==> config.mk <==
export PLATFORM = ihp-sg13g2
export DESIGN_NAME = iter_alu
export DESIGN_NICKNAME = d
export VERILOG_FILES = /design/src/rtl/iter_alu.sv
export SDC_FILE = /design/constraint.sdc
export NUM_CORES = 1
export LEC_CHECK = 0
export BUFFER_PORTS_ARGS = -buffer_cell sg13g2_buf_2
export CAP_MARGIN = 20
export CORE_MARGIN = 25
export CORE_UTILIZATION = 69
export CTS_CLUSTER_SIZE = 7
export DETAILED_ROUTE_END_ITERATION = 16
export GPL_ROUTABILITY_DRIVEN = 0
export HOLD_SLACK_MARGIN = 0.1
export PLACE_DENSITY = 0.92
export SYNTH_ARGS = -nofsm -noshare
export SYNTH_HDL_FRONTEND = slang
export SYNTH_SLANG_ARGS = --single-unit
==> constraint.sdc <==
create_clock -name clk -period 9.6 [get_ports clk]
set_input_delay 1.92 -clock clk [delete_from_list [all_inputs] [get_ports clk]]
set_output_delay 1.92 -clock clk [all_outputs]
set_load 0.01 [all_outputs]
==> src/rtl/iter_alu.sv <==
// ----------------------------------------------------------------------------
// iter_alu : multi-cycle ALU with valid/ready handshakes on both sides.
//
// Executes the 4-bit data-processing opcode set in one cycle, unsigned
// multiply iteratively (shift-add, one bit per cycle) and, when the
// ITER_ALU_DIV_EN macro is defined, unsigned divide (restoring, one quotient
// bit per cycle). Holds the NZCV flag register that supplies carry-in.
//
// Optional feature macro: ITER_ALU_DIV_EN (divider datapath + UDIV opcode).
//
// Ports:
//   clk, rst_n        rising-edge clock, synchronous active-low reset
//   in_valid/in_ready request handshake (in_ready high only while idle)
//   op, set_flags     operation select, update flags when result is accepted
//   src0, src1        operands A and B
//   out_valid/out_ready result handshake
//   result            registered result
//   flags             current flag register {N,Z,C,V}
//   res_flags         flags computed for the pending result {N,Z,C,V}
//   div_by_zero       pending result is a divide by zero
// ----------------------------------------------------------------------------
module iter_alu #(
    parameter int unsigned WIDTH = 32,
    parameter int unsigned CNT_W = $clog2(WIDTH) + 1
) (
    input  logic             clk,
    input  logic             rst_n,
    input  logic             in_valid,
    output logic             in_ready,
    input  logic [3:0]       op,
    input  logic             set_flags,
    input  logic [WIDTH-1:0] src0,
    input  logic [WIDTH-1:0] src1,
    output logic             out_valid,
    input  logic             out_ready,
    output logic [WIDTH-1:0] result,
    output logic [3:0]       flags,
    output logic [3:0]       res_flags,
    output logic             div_by_zero
);

    localparam int unsigned SW = WIDTH + 1;

    localparam logic [3:0] OP_AND  = 4'b0000;
    localparam logic [3:0] OP_EOR  = 4'b0001;
    localparam logic [3:0] OP_SUB  = 4'b0010;
    localparam logic [3:0] OP_RSB  = 4'b0011;
    localparam logic [3:0] OP_ADD  = 4'b0100;
    localparam logic [3:0] OP_ADC  = 4'b0101;
    localparam logic [3:0] OP_SBC  = 4'b0110;
    localparam logic [3:0] OP_RSC  = 4'b0111;
    localparam logic [3:0] OP_MUL  = 4'b1000;
    localparam logic [3:0] OP_UDIV = 4'b1001;
    localparam logic [3:0] OP_CMP  = 4'b1010;
    localparam logic [3:0] OP_RSV  = 4'b1011;
    localparam logic [3:0] OP_ORR  = 4'b1100;
    localparam logic [3:0] OP_MOV  = 4'b1101;
    localparam logic [3:0] OP_BIC  = 4'b1110;
    localparam logic [3:0] OP_MVN  = 4'b1111;

    typedef enum logic [1:0] {
        S_IDLE = 2'd0,
        S_MUL  = 2'd1,
        S_DIV  = 2'd2,
        S_DONE = 2'd3
    } state_e;

    state_e             state_q;
    logic               in_ready_q;
    logic               out_valid_q;
    logic [WIDTH-1:0]   result_q;
    logic [3:0]         flags_q;
    logic [3:0]         res_flags_q;
    logic               dbz_q;
    logic               setf_q;
    logic [CNT_W-1:0]   cnt_q;
    // Shared iteration registers: multiplicand/divisor, multiplier/quotient,
    // accumulator/remainder.
    logic [WIDTH-1:0]   mcand_q;
    logic [WIDTH-1:0]   mplier_q;
    logic [WIDTH-1:0]   acc_q;

    // N and Z from a result; C and V cleared (MUL/UDIV/logic results).
    function automatic logic [3:0] nz_flags(input logic [WIDTH-1:0] r);
        return {r[WIDTH-1], (r == '0), 2'b00};
    endfunction

    // ------------------------------------------------------------------
    // Single-cycle datapath: one WIDTH+1 adder covers every add/subtract
    // form by feeding it (x, y, carry-in); subtracts use y = ~subtrahend.
    // ------------------------------------------------------------------
    logic [WIDTH-1:0] add_x_d;
    logic [WIDTH-1:0] add_y_d;
    logic             add_ci_d;
    logic             is_arith_d;
    logic [WIDTH-1:0] logic_res_d;
    logic [SW-1:0]    add_sum_d;
    logic [WIDTH-1:0] sc_res_d;
    logic [3:0]       sc_flags_d;
    logic             sc_defined_d;

    always_comb begin
        add_x_d     = src0;
        add_y_d     = src1;
        add_ci_d    = 1'b0;
        is_arith_d  = 1'b0;
        logic_res_d = '0;
        case (op)
            OP_AND: logic_res_d = src0 & src1;
            OP_EOR: logic_res_d = src0 ^ src1;
            OP_ORR: logic_res_d = src0 | src1;
            OP_MOV: logic_res_d = src1;
            OP_BIC: logic_res_d = src0 & ~src1;
            OP_MVN: logic_res_d = ~src1;
            OP_ADD: is_arith_d = 1'b1;
            OP_ADC: begin
                is_arith_d = 1'b1;
                add_ci_d   = flags_q[1];
            end
            OP_SUB, OP_CMP: begin
                is_arith_d = 1'b1;
                add_y_d    = ~src1;
                add_ci_d   = 1'b1;
            end
            OP_RSB: begin
                is_arith_d = 1'b1;
                add_x_d    = src1;
                add_y_d    = ~src0;
                add_ci_d   = 1'b1;
            end
            OP_SBC: begin
                is_arith_d = 1'b1;
                add_y_d    = ~src1;
                add_ci_d   = flags_q[1];
            end
            OP_RSC: begin
                is_arith_d = 1'b1;
                add_x_d    = src1;
                add_y_d    = ~src0;
                add_ci_d   = flags_q[1];
            end
            default: logic_res_d = '0;
        endcase
    end

    assign add_sum_d    = {1'b0, add_x_d} + {1'b0, add_y_d} + SW'(add_ci_d);
    assign sc_defined_d = !(op == OP_RSV || op == OP_UDIV || op == OP_MUL);

    // Reserved opcodes report zero result and all-zero flags (Z not set).
    always_comb begin
        sc_res_d   = is_arith_d ? add_sum_d[WIDTH-1:0] : logic_res_d;
        sc_flags_d = 4'b0000;
        if (sc_defined_d) begin
            sc_flags_d = nz_flags(sc_res_d);
            if (is_arith_d) begin
                sc_flags_d[1] = add_sum_d[WIDTH];
                sc_flags_d[0] = (add_x_d[WIDTH-1] == add_y_d[WIDTH-1]) &&
                                (add_sum_d[WIDTH-1] != add_x_d[WIDTH-1]);
            end
        end
    end

    // Shift-add multiply step: add multiplicand when current multiplier LSB set.
    logic [WIDTH-1:0] mul_acc_d;
    assign mul_acc_d = mplier_q[0] ? (acc_q + mcand_q) : acc_q;

`ifdef ITER_ALU_DIV_EN
    // Restoring divide step: shift next dividend bit into the remainder,
    // subtract divisor if it fits. A zero divisor always fits, giving all-ones.
    logic [SW-1:0]    rem_sh_d;
    logic             q_bit_d;
    logic [WIDTH-1:0] rem_d;
    logic [WIDTH-1:0] quo_d;
    assign rem_sh_d = {acc_q, mplier_q[WIDTH-1]};
    assign q_bit_d  = (rem_sh_d >= {1'b0, mcand_q});
    assign rem_d    = q_bit_d ? (rem_sh_d[WIDTH-1:0] - mcand_q) : rem_sh_d[WIDTH-1:0];
    assign quo_d    = {mplier_q[WIDTH-2:0], q_bit_d};
`endif

    // ------------------------------------------------------------------
    // Control FSM and all registered outputs.
    // ------------------------------------------------------------------
    always_ff @(posedge clk) begin
        if (!rst_n) begin
            state_q     <= S_IDLE;
            in_ready_q  <= 1'b1;
            out_valid_q <= 1'b0;
            result_q    <= '0;
            flags_q     <= 4'b0000;
            res_flags_q <= 4'b0000;
            dbz_q       <= 1'b0;
            setf_q      <= 1'b0;
            cnt_q       <= '0;
            mcand_q     <= '0;
            mplier_q    <= '0;
            acc_q       <= '0;
        end else begin
            case (state_q)
                S_IDLE: begin
                    if (in_valid) begin
                        in_ready_q <= 1'b0;
                        setf_q     <= set_flags;
                        cnt_q      <= '0;
                        dbz_q      <= 1'b0;
                        if (op == OP_MUL) begin
                            mcand_q  <= src0;
                            mplier_q <= src1;
                            acc_q    <= '0;
                            state_q  <= S_MUL;
                        end
`ifdef ITER_ALU_DIV_EN
                        else if (op == OP_UDIV) begin
                            mcand_q  <= src1;
                            mplier_q <= src0;
                            acc_q    <= '0;
                            state_q  <= S_DIV;
                        end
`endif
                        else begin
                            result_q    <= sc_res_d;
                            res_flags_q <= sc_flags_d;
                            out_valid_q <= 1'b1;
                            state_q     <= S_DONE;
                        end
                    end
                end
                S_MUL: begin
                    acc_q    <= mul_acc_d;
                    mcand_q  <= mcand_q << 1;
                    mplier_q <= mplier_q >> 1;
                    cnt_q    <= cnt_q + CNT_W'(1);
                    if (cnt_q == CNT_W'(WIDTH - 1)) begin
                        result_q    <= mul_acc_d;
                        res_flags_q <= nz_flags(mul_acc_d);
                        out_valid_q <= 1'b1;
                        state_q     <= S_DONE;
                    end
                end
`ifdef ITER_ALU_DIV_EN
                S_DIV: begin
                    acc_q    <= rem_d;
                    mplier_q <= quo_d;
                    cnt_q    <= cnt_q + CNT_W'(1);
                    if (cnt_q == CNT_W'(WIDTH - 1)) begin
                        result_q    <= quo_d;
                        res_flags_q <= nz_flags(quo_d);
                        dbz_q       <= (mcand_q == '0);
                        out_valid_q <= 1'b1;
                        state_q     <= S_DONE;
                    end
                end
`endif
                S_DONE: begin
                    if (out_ready) begin
                        out_valid_q <= 1'b0;
                        in_ready_q  <= 1'b1;
                        if (setf_q) begin
                            flags_q <= res_flags_q;
                        end
                        state_q <= S_IDLE;
                    end
                end
                default: begin
                    state_q     <= S_IDLE;
                    in_ready_q  <= 1'b1;
                    out_valid_q <= 1'b0;
                end
            endcase
        end
    end

    assign in_ready    = in_ready_q;
    assign out_valid   = out_valid_q;
    assign result      = result_q;
    assign flags       = flags_q;
    assign res_flags   = res_flags_q;
    assign div_by_zero = dbz_q;

endmodule

==> results.sh, run 1 <==
export IMPL_routed_via_density=7.04
export IMPL_gr_max_usage_layer="Metal2"
export IMPL_setup_viol=0
export IMPL_powerDensity_nw_per_um2=65.1
export IMPL_routedWlPerCell_microns=27.5
export IMPL_area_delta_synth_final_pct=8.97
export IMPL_vias=19267
export IMPL_cpPeakStageDelay_ns=0.45
export IMPL_cp_data_arrival_time_ns=5.94
export IMPL_hold_path_class="register to register"
export IMPL_start_util=0.708
export IMPL_cts_buffers_inserted=49
export IMPL_fin_crit_ns=5.69
export IMPL_grt_pass1_vias=17457
export IMPL_cp_top_family="compound AO/OA/AOI/OAI gates"
export IMPL_relSlewSlack=0.774
export IMPL_fin_nets=2796
export IMPL_path_cells="buf_2, o21ai_1, nand2_2, xnor2_1, nor2b_1, a221oi_1, a221oi_1, o21ai_1, a221oi_1, or4_1, a21oi_2, a21oi_2, a21o_2, a221oi_1, a21oi_1, nor3_1, mux2_1, o21ai_1, o21ai_1"
export IMPL_drc_errors=0
export IMPL_multi_input_area_sq_um=18500
export IMPL_critPathKind="input port to register"
export IMPL_n_tap_cell=0
export IMPL_routed_wl_microns=75200
export IMPL_cts_root_buf="buf_8"
export IMPL_die_w_microns=255
export IMPL_htreeDepth=5
export IMPL_grt_pass1_wl_microns=118000
export IMPL_synth_seq_area_share=0.247
export IMPL_worstMarginPinSlew_ns=0.567
export IMPL_start_kind="input port"
export IMPL_tritoncts="done"
export IMPL_io_buffers=114
export IMPL_min_period_over_period=0.593
export IMPL_crit_fanout=8
export IMPL_cts_hold_fix_buffers=0
export IMPL_slowest_stage="a221oi_1"
export IMPL_avgSynthCellArea_sq_um=11.5
export IMPL_p_total_mw=2.05
export IMPL_detail_route_antenna_nets=0
export IMPL_clock_path_buffers=3
export IMPL_hpwl_microns=56500
export IMPL_hold_viol=0
export IMPL_pre_cts_ws_ns=3.76
export IMPL_status="finished with violations"
export IMPL_fp_dieH_microns=255
export IMPL_syn_cell_area_sq_um=28900
export IMPL_ff_latch_area_sq_um=7150
export IMPL_antenna_cells=0
export IMPL_drt_initial_drc_count=2300
export IMPL_yosysWarnings=1
export IMPL_grtUsagemetal4=0.0288
export IMPL_firstDrtPassIters=5
export IMPL_use_metal3=0.187
export IMPL_drv_fanout=1
export IMPL_maxCapViolations=0
export IMPL_fin_tns_setup_ns=0
export IMPL_end_kind="register"
export IMPL_gr_usage_all_layers=0.150
export IMPL_antenna_found_initial=0
export IMPL_core_region_area_sq_um=40900
export IMPL_grt_max_degree=17
export IMPL_slew_violations=0
export IMPL_cts_resized_gates=0
export IMPL_skew_ns=0.00854
export IMPL_worst_slack_ns=3.91
export IMPL_rsz0062_at_grt="false"
export IMPL_dieArea_sq_um=64900
export IMPL_max_freq_mhz=176
export IMPL_worstPathRequired_ns=9.85
export IMPL_violations="max-fanout violations"
export IMPL_postCtsSetupRepairBufs=0
export IMPL_clock_sinks=146
export IMPL_ir_worst_vdd_mv=2.05
export IMPL_clk_pin_slew_worst_paths_ns=0.03
export IMPL_num_rows=53
export IMPL_grt_ovfl_total=0
export IMPL_clock_latency_ns=0.38
export IMPL_yosys_cell_types_count=39
export IMPL_ys_ff_latch=146
export IMPL_syn_inst=2511
export IMPL_worst_path_buf_inv=1
export IMPL_io_pin_count=116
export IMPL_p_leak_nw=773
export IMPL_fillCellCount=1806
export IMPL_drive_above_1_share=0.0651
export IMPL_use_metal2=0.412
## per-stage QoR
stage | instance area [sq um] | cells | hold slack (ns) | util
final | 31500 | 2735 | 0.295 | 0.772
after global routing | 31500 | 2735 | 0.312 | 0.772
after CTS | 31500 | 2735 | 0.293 | 0.772
after detailed placement | 30000 | 2672 | 0.286 | 0.733
after global placement | 30000 | 2672 | 0.284 | 0.733
after floorplan | 30000 | 2656 | 0.273 | -
## cell type report
cell class / count / share of cell area
clock buffer: 49 / 0.0477
sequential: 146 / 0.227
inverter: 64 / 0.0110
timing repair buffer: 369 / 0.0915
tie: 147 / 0.0338
multi-input combinational: 1946 / 0.587
clock inverter: 14 / 0.00242
## layer usage
metal / vias up / routed length, microns
Metal1: 8818 / -
Metal3: 1630 / 27500
Metal2: 8788 / 36300
Metal4: 31 / 11200
Metal5: - / 173
## worst register-to-register path: cells and delay by family, from the launching register on
kind             cells  stage delay (ns)
AO/OA/AOI/OAI       12             2.47
AND/OR/NAND/NOR      4             0.74
flip-flops           1             0.28
multiplexers         1             0.19
## flip-flops by register name, indices dropped and copies added, names as in the netlist
signal     cells
result        32
state_q        2
mplier_q      32
res_flags      3
cnt_q          6
setf_q         1
out_valid      1
in_ready       1
acc_q         32
mcand_q       32
flags          4
## synthesized netlist by cell type (all sizes together)
master  count  area share
nand2     337       0.085
xnor2     111       0.056
a21o       37       0.016
and3       12      0.0053
a22oi      75       0.028
nor4       23       0.011
tielo       1     0.00025
mux2       18       0.011
nand4      22      0.0083
nand2b     45       0.014
mux4        1      0.0013
nor2b      43       0.013
a21oi     329        0.10
or2        49       0.015
or3        13      0.0057
or4         9      0.0045
and4        7      0.0035
and2       62       0.019
o21ai     227       0.071
nand3b     18      0.0079
a221oi     61       0.031
xor2       38       0.019
nor2      311       0.078
dfrbpq    146        0.25
inv        64       0.012
nor3       50       0.016
buf       353        0.10
nand3      48       0.015
tiehi       1     0.00025
## logic make-up after synthesis
kind of cell / after synthesis / synth area share
xor gates and xnor gates: 149 / 0.0747
muxes: 19 / 0.0126
buffers and inverters: 417 / 0.113
DFF: 146 / 0.247
other: 2 / 0.000501
and+or+nand+nor: 1049 / 0.302
AOI/OAI and AO/OA: 729 / 0.250
## report_power, final
| group | internal, mW | total (mW) | switching, mW |
|---|---|---|---|
| Sequential | 0.864 | 0.883 | 0.0186 |
| Clock | 0.498 | 0.735 | 0.236 |
| Combinational | 0.151 | 0.437 | 0.285 |
## layout by cell type (no fill, tap or decap), drive strengths merged
cell / synthesis / final
or2: 49 / 49
mux4: 1 / 1
nand2b: 45 / 45
nor3: 50 / 50
a221oi: 61 / 61
inv: 64 / 78
o21ai: 227 / 227
or3: 13 / 13
nand4: 22 / 22
a22oi: 75 / 75
buf: 353 / 418
xnor2: 111 / 111
xor2: 38 / 38
and2: 62 / 62
or4: 9 / 9
tielo: 1 / 1
nor4: 23 / 23
mux2: 18 / 18
dfrbpq: 146 / 146
tiehi: 1 / 146
and4: 7 / 7
nor2: 311 / 311
nand2: 337 / 337
nand3: 48 / 48
a21o: 37 / 37
a21oi: 329 / 329
nand3b: 18 / 18
and3: 12 / 12
nor2b: 43 / 43
## worst paths after layout
kind | start | to | slack (ns) | cells after the start
worst min register to register | result[16] | result[16] | 0.30 | 2
worst max register to register | flags[1] | result[30] | 5.79 | 17
worst min-delay path | result[16] | result[16] | 0.30 | 2
worst max-delay path | op[0] | result[30] | 3.91 | 19
Power figures use the tool's default switching activity.
==> run 2: changes to the inputs <==
--- a/config.mk
+++ b/config.mk
@@ -5,15 +5,16 @@
 export SDC_FILE = /design/constraint.sdc
 export NUM_CORES = 1
 export LEC_CHECK = 0
+export ABC_AREA = 1
 export BUFFER_PORTS_ARGS = -buffer_cell sg13g2_buf_2
 export CAP_MARGIN = 20
 export CORE_MARGIN = 25
-export CORE_UTILIZATION = 69
+export CORE_UTILIZATION = 56
 export CTS_CLUSTER_SIZE = 7
 export DETAILED_ROUTE_END_ITERATION = 16
 export GPL_ROUTABILITY_DRIVEN = 0
 export HOLD_SLACK_MARGIN = 0.1
-export PLACE_DENSITY = 0.92
+export PLACE_DENSITY = 0.81
 export SYNTH_ARGS = -nofsm -noshare
 export SYNTH_HDL_FRONTEND = slang
 export SYNTH_SLANG_ARGS = --single-unit
==> constraint.sdc (replaced) <==
create_clock -name clk -period 5.1 [get_ports clk]
set_input_delay 1.02 -clock clk [delete_from_list [all_inputs] [get_ports clk]]
set_output_delay 1.02 -clock clk [all_outputs]
set_load 0.01 [all_outputs]
==> run 2 against run 1 <==
Compared with the run above: the flow still finishes with violations (max-fanout violations); synthesized cell count decreased by 22%; non-clock buffer count decreased by 118; clock-buffer cell count unchanged; largest cell class unchanged; highest routed layer unchanged.
==> results.sh, run 2 <==
export IMPL_io_buffers=114
export IMPL_skew_ns=0.00688
export IMPL_yosys_cell_types_count=36
export IMPL_grt_pass1_vias=12883
export IMPL_n_tap_cell=0
export IMPL_critPathKind="input port to register"
export IMPL_relSlewSlack=0.829
export IMPL_clock_latency_ns=0.38
export IMPL_grt_pass1_wl_microns=84100
export IMPL_setup_viol=0
export IMPL_routed_via_density=6.08
export IMPL_drt_initial_drc_count=1182
export IMPL_fin_tns_setup_ns=0
export IMPL_drc_errors=0
export IMPL_htreeDepth=5
export IMPL_firstDrtPassIters=6
export IMPL_syn_inst=1947
export IMPL_yosysTopAreaCellShare=0.322
export IMPL_worstPathRequired_ns=5.34
export IMPL_rsz0062_at_grt="false"
export IMPL_p_total_mw=4.26
export IMPL_synth_area_leaders="dfrbpq_1, a21oi_1, nand2_1"
export IMPL_clk_pin_slew_worst_paths_ns=0.03
export IMPL_fp_dieH_microns=249
export IMPL_cts_hold_fix_buffers=0
export IMPL_p_leak_nw=963
export IMPL_status="finished with violations"
export IMPL_final_cell_mix="nand2_1, a21oi_1, o21ai_1"
export IMPL_vias=13750
export IMPL_die_w_microns=249
export IMPL_cts_root_buf="buf_8"
export IMPL_hold_slack_ns=0.284
export IMPL_fillCellCount=2106
export IMPL_fin_nets=2324
export IMPL_fin_crit_ns=4.60
export IMPL_hold_viol=0
export IMPL_cpPeakStageDelay_ns=0.26
export IMPL_routedWlPerCell_microns=24.0
export IMPL_cp_common_cell="nand2_2"
export IMPL_cts_resized_gates=0
export IMPL_worst_slack_ns=0.503
export IMPL_area_delta_synth_final_pct=15.8
export IMPL_stdcell_area_sq_um=25700
export IMPL_start_util=0.569
export IMPL_slew_violations=0
export IMPL_post_dp_cell_area_sq_um=24200
export IMPL_crit_fanout=7
export IMPL_num_rows=52
export IMPL_avgSynthCellArea_sq_um=11.4
export IMPL_grt_max_degree=17
export IMPL_io_pin_count=116
export IMPL_violations="max-fanout violations"
export IMPL_yosysWarnings=1
export IMPL_antenna_found_initial=0
export IMPL_core_region_area_sq_um=39100
export IMPL_dieArea_sq_um=62100
export IMPL_detail_route_antenna_nets=0
export IMPL_cts_buffers_inserted=49
export IMPL_synth_seq_area_share=0.322
export IMPL_maxCapViolations=0
export IMPL_tritoncts="done"
export IMPL_synthFlopType="dfrbpq_1"
export IMPL_synth_common_cells="nand2_1, a21oi_1, o21ai_1, inv_1, nor2_1"
export IMPL_slowest_stage="nor2_1"
export IMPL_start_kind="input port"
export IMPL_end_kind="register"
export IMPL_antenna_cells=0
export IMPL_drive_above_1_share=0.0950
export IMPL_cp_data_arrival_time_ns=4.84
export IMPL_r2r_slack_ns=1.32
export IMPL_syn_cell_area_sq_um=22200
export IMPL_synth_most_common_cell="nand2_1"
export IMPL_clock_sinks=146
export IMPL_postCtsSetupRepairBufs=0
export IMPL_synth_largest_area_cell="dfrbpq_1"
export IMPL_worstMarginPinSlew_ns=0.429
export IMPL_min_period_over_period=0.901
export IMPL_routed_wl_microns=54200
export IMPL_ir_worst_vdd_mv=8.85
export IMPL_powerDensity_nw_per_um2=165
export IMPL_hpwl_microns=43500
export IMPL_layout_commonest_cell="nand2_1"
export IMPL_gr_usage_all_layers=0.114
export IMPL_hold_path_class="register to register"
export IMPL_ys_ff_latch=146
export IMPL_clock_path_buffers=3
export IMPL_pre_cts_ws_ns=0.264
export IMPL_drv_fanout=1
export IMPL_max_freq_mhz=218
export IMPL_grt_ovfl_total=0
-- run 2: changes by cell type after synthesis, sizes merged, moves of 31 or more --
cell	delta
buf	-210
nor3	-35
and2	-52
or2	-33
nor2	-107
inv	+140
a221oi	-46
a21o	-31
xnor2	-93
-- run 2: critical path, delay by kind of cell --
kind	cells	cell delay [ns]
compound gates	3	0.30
buf+inv	1	0.12
simple gates	41	3.40
-- run 2: metal layers --
layer | wire length (microns) | share of wire | track usage | up-vias
Metal3 | 24200 | 0.45 | 0.182 | 722
Metal5 | 92 | 0.0017 | 0 | -
Metal4 | 4200 | 0.077 | 0.00518 | 19
Metal2 | 25700 | 0.47 | 0.280 | 6016
Metal1 | - | - | - | 6993
-- run 2: kinds of logic (layout without fill, tap and decap cells) --
logic type      Yosys count  in the layout  share of synthesized area
xor+xnor                 32             32                     0.0209
compound gates          634            634                      0.268
simple gates            786            786                      0.285
flops                   146            146                      0.322
buf+inv                 347            518                      0.103
other cells               2            147                   0.000653
-- run 2: final timing paths --
| path | start | to | cells past startpoint |
|---|---|---|---|
| max | op[1] | res_flags[2] | 45 |
| min | flags[0] | flags[0] | 2 |
| max reg2reg | mcand_q[1] | res_flags[2] | 40 |
| min reg2reg | flags[0] | flags[0] | 2 |
-- run 2: final cells by class --
| class | count | area, sq um | area share |
|---|---|---|---|
| clock inverter | 14 | 76.2 | 0.00296 |
| sequential | 146 | 7150 | 0.278 |
| multi-input combinational | 1452 | 12800 | 0.496 |
| timing repair buffer | 251 | 2030 | 0.0788 |
| clock buffer | 49 | 1500 | 0.0585 |
| inverter | 204 | 1140 | 0.0441 |
| tie | 147 | 1070 | 0.0415 |
-- run 2: where the power goes --
part	switching, mW	internal, mW	total, mW
Clock	0.447	0.938	1.39
Combinational	0.655	0.341	0.996
Sequential	0.0890	1.79	1.88
Total	1.19	3.07	4.26
-- run 2: metrics by stage --
stage,utilization,cells
2_1_floorplan,-,2092
3_3_place_gp,0.618,2200
3_5_place_dp,0.618,2200
4_1_cts,0.659,2263
5_1_grt,0.659,2263
6_report,0.659,2263
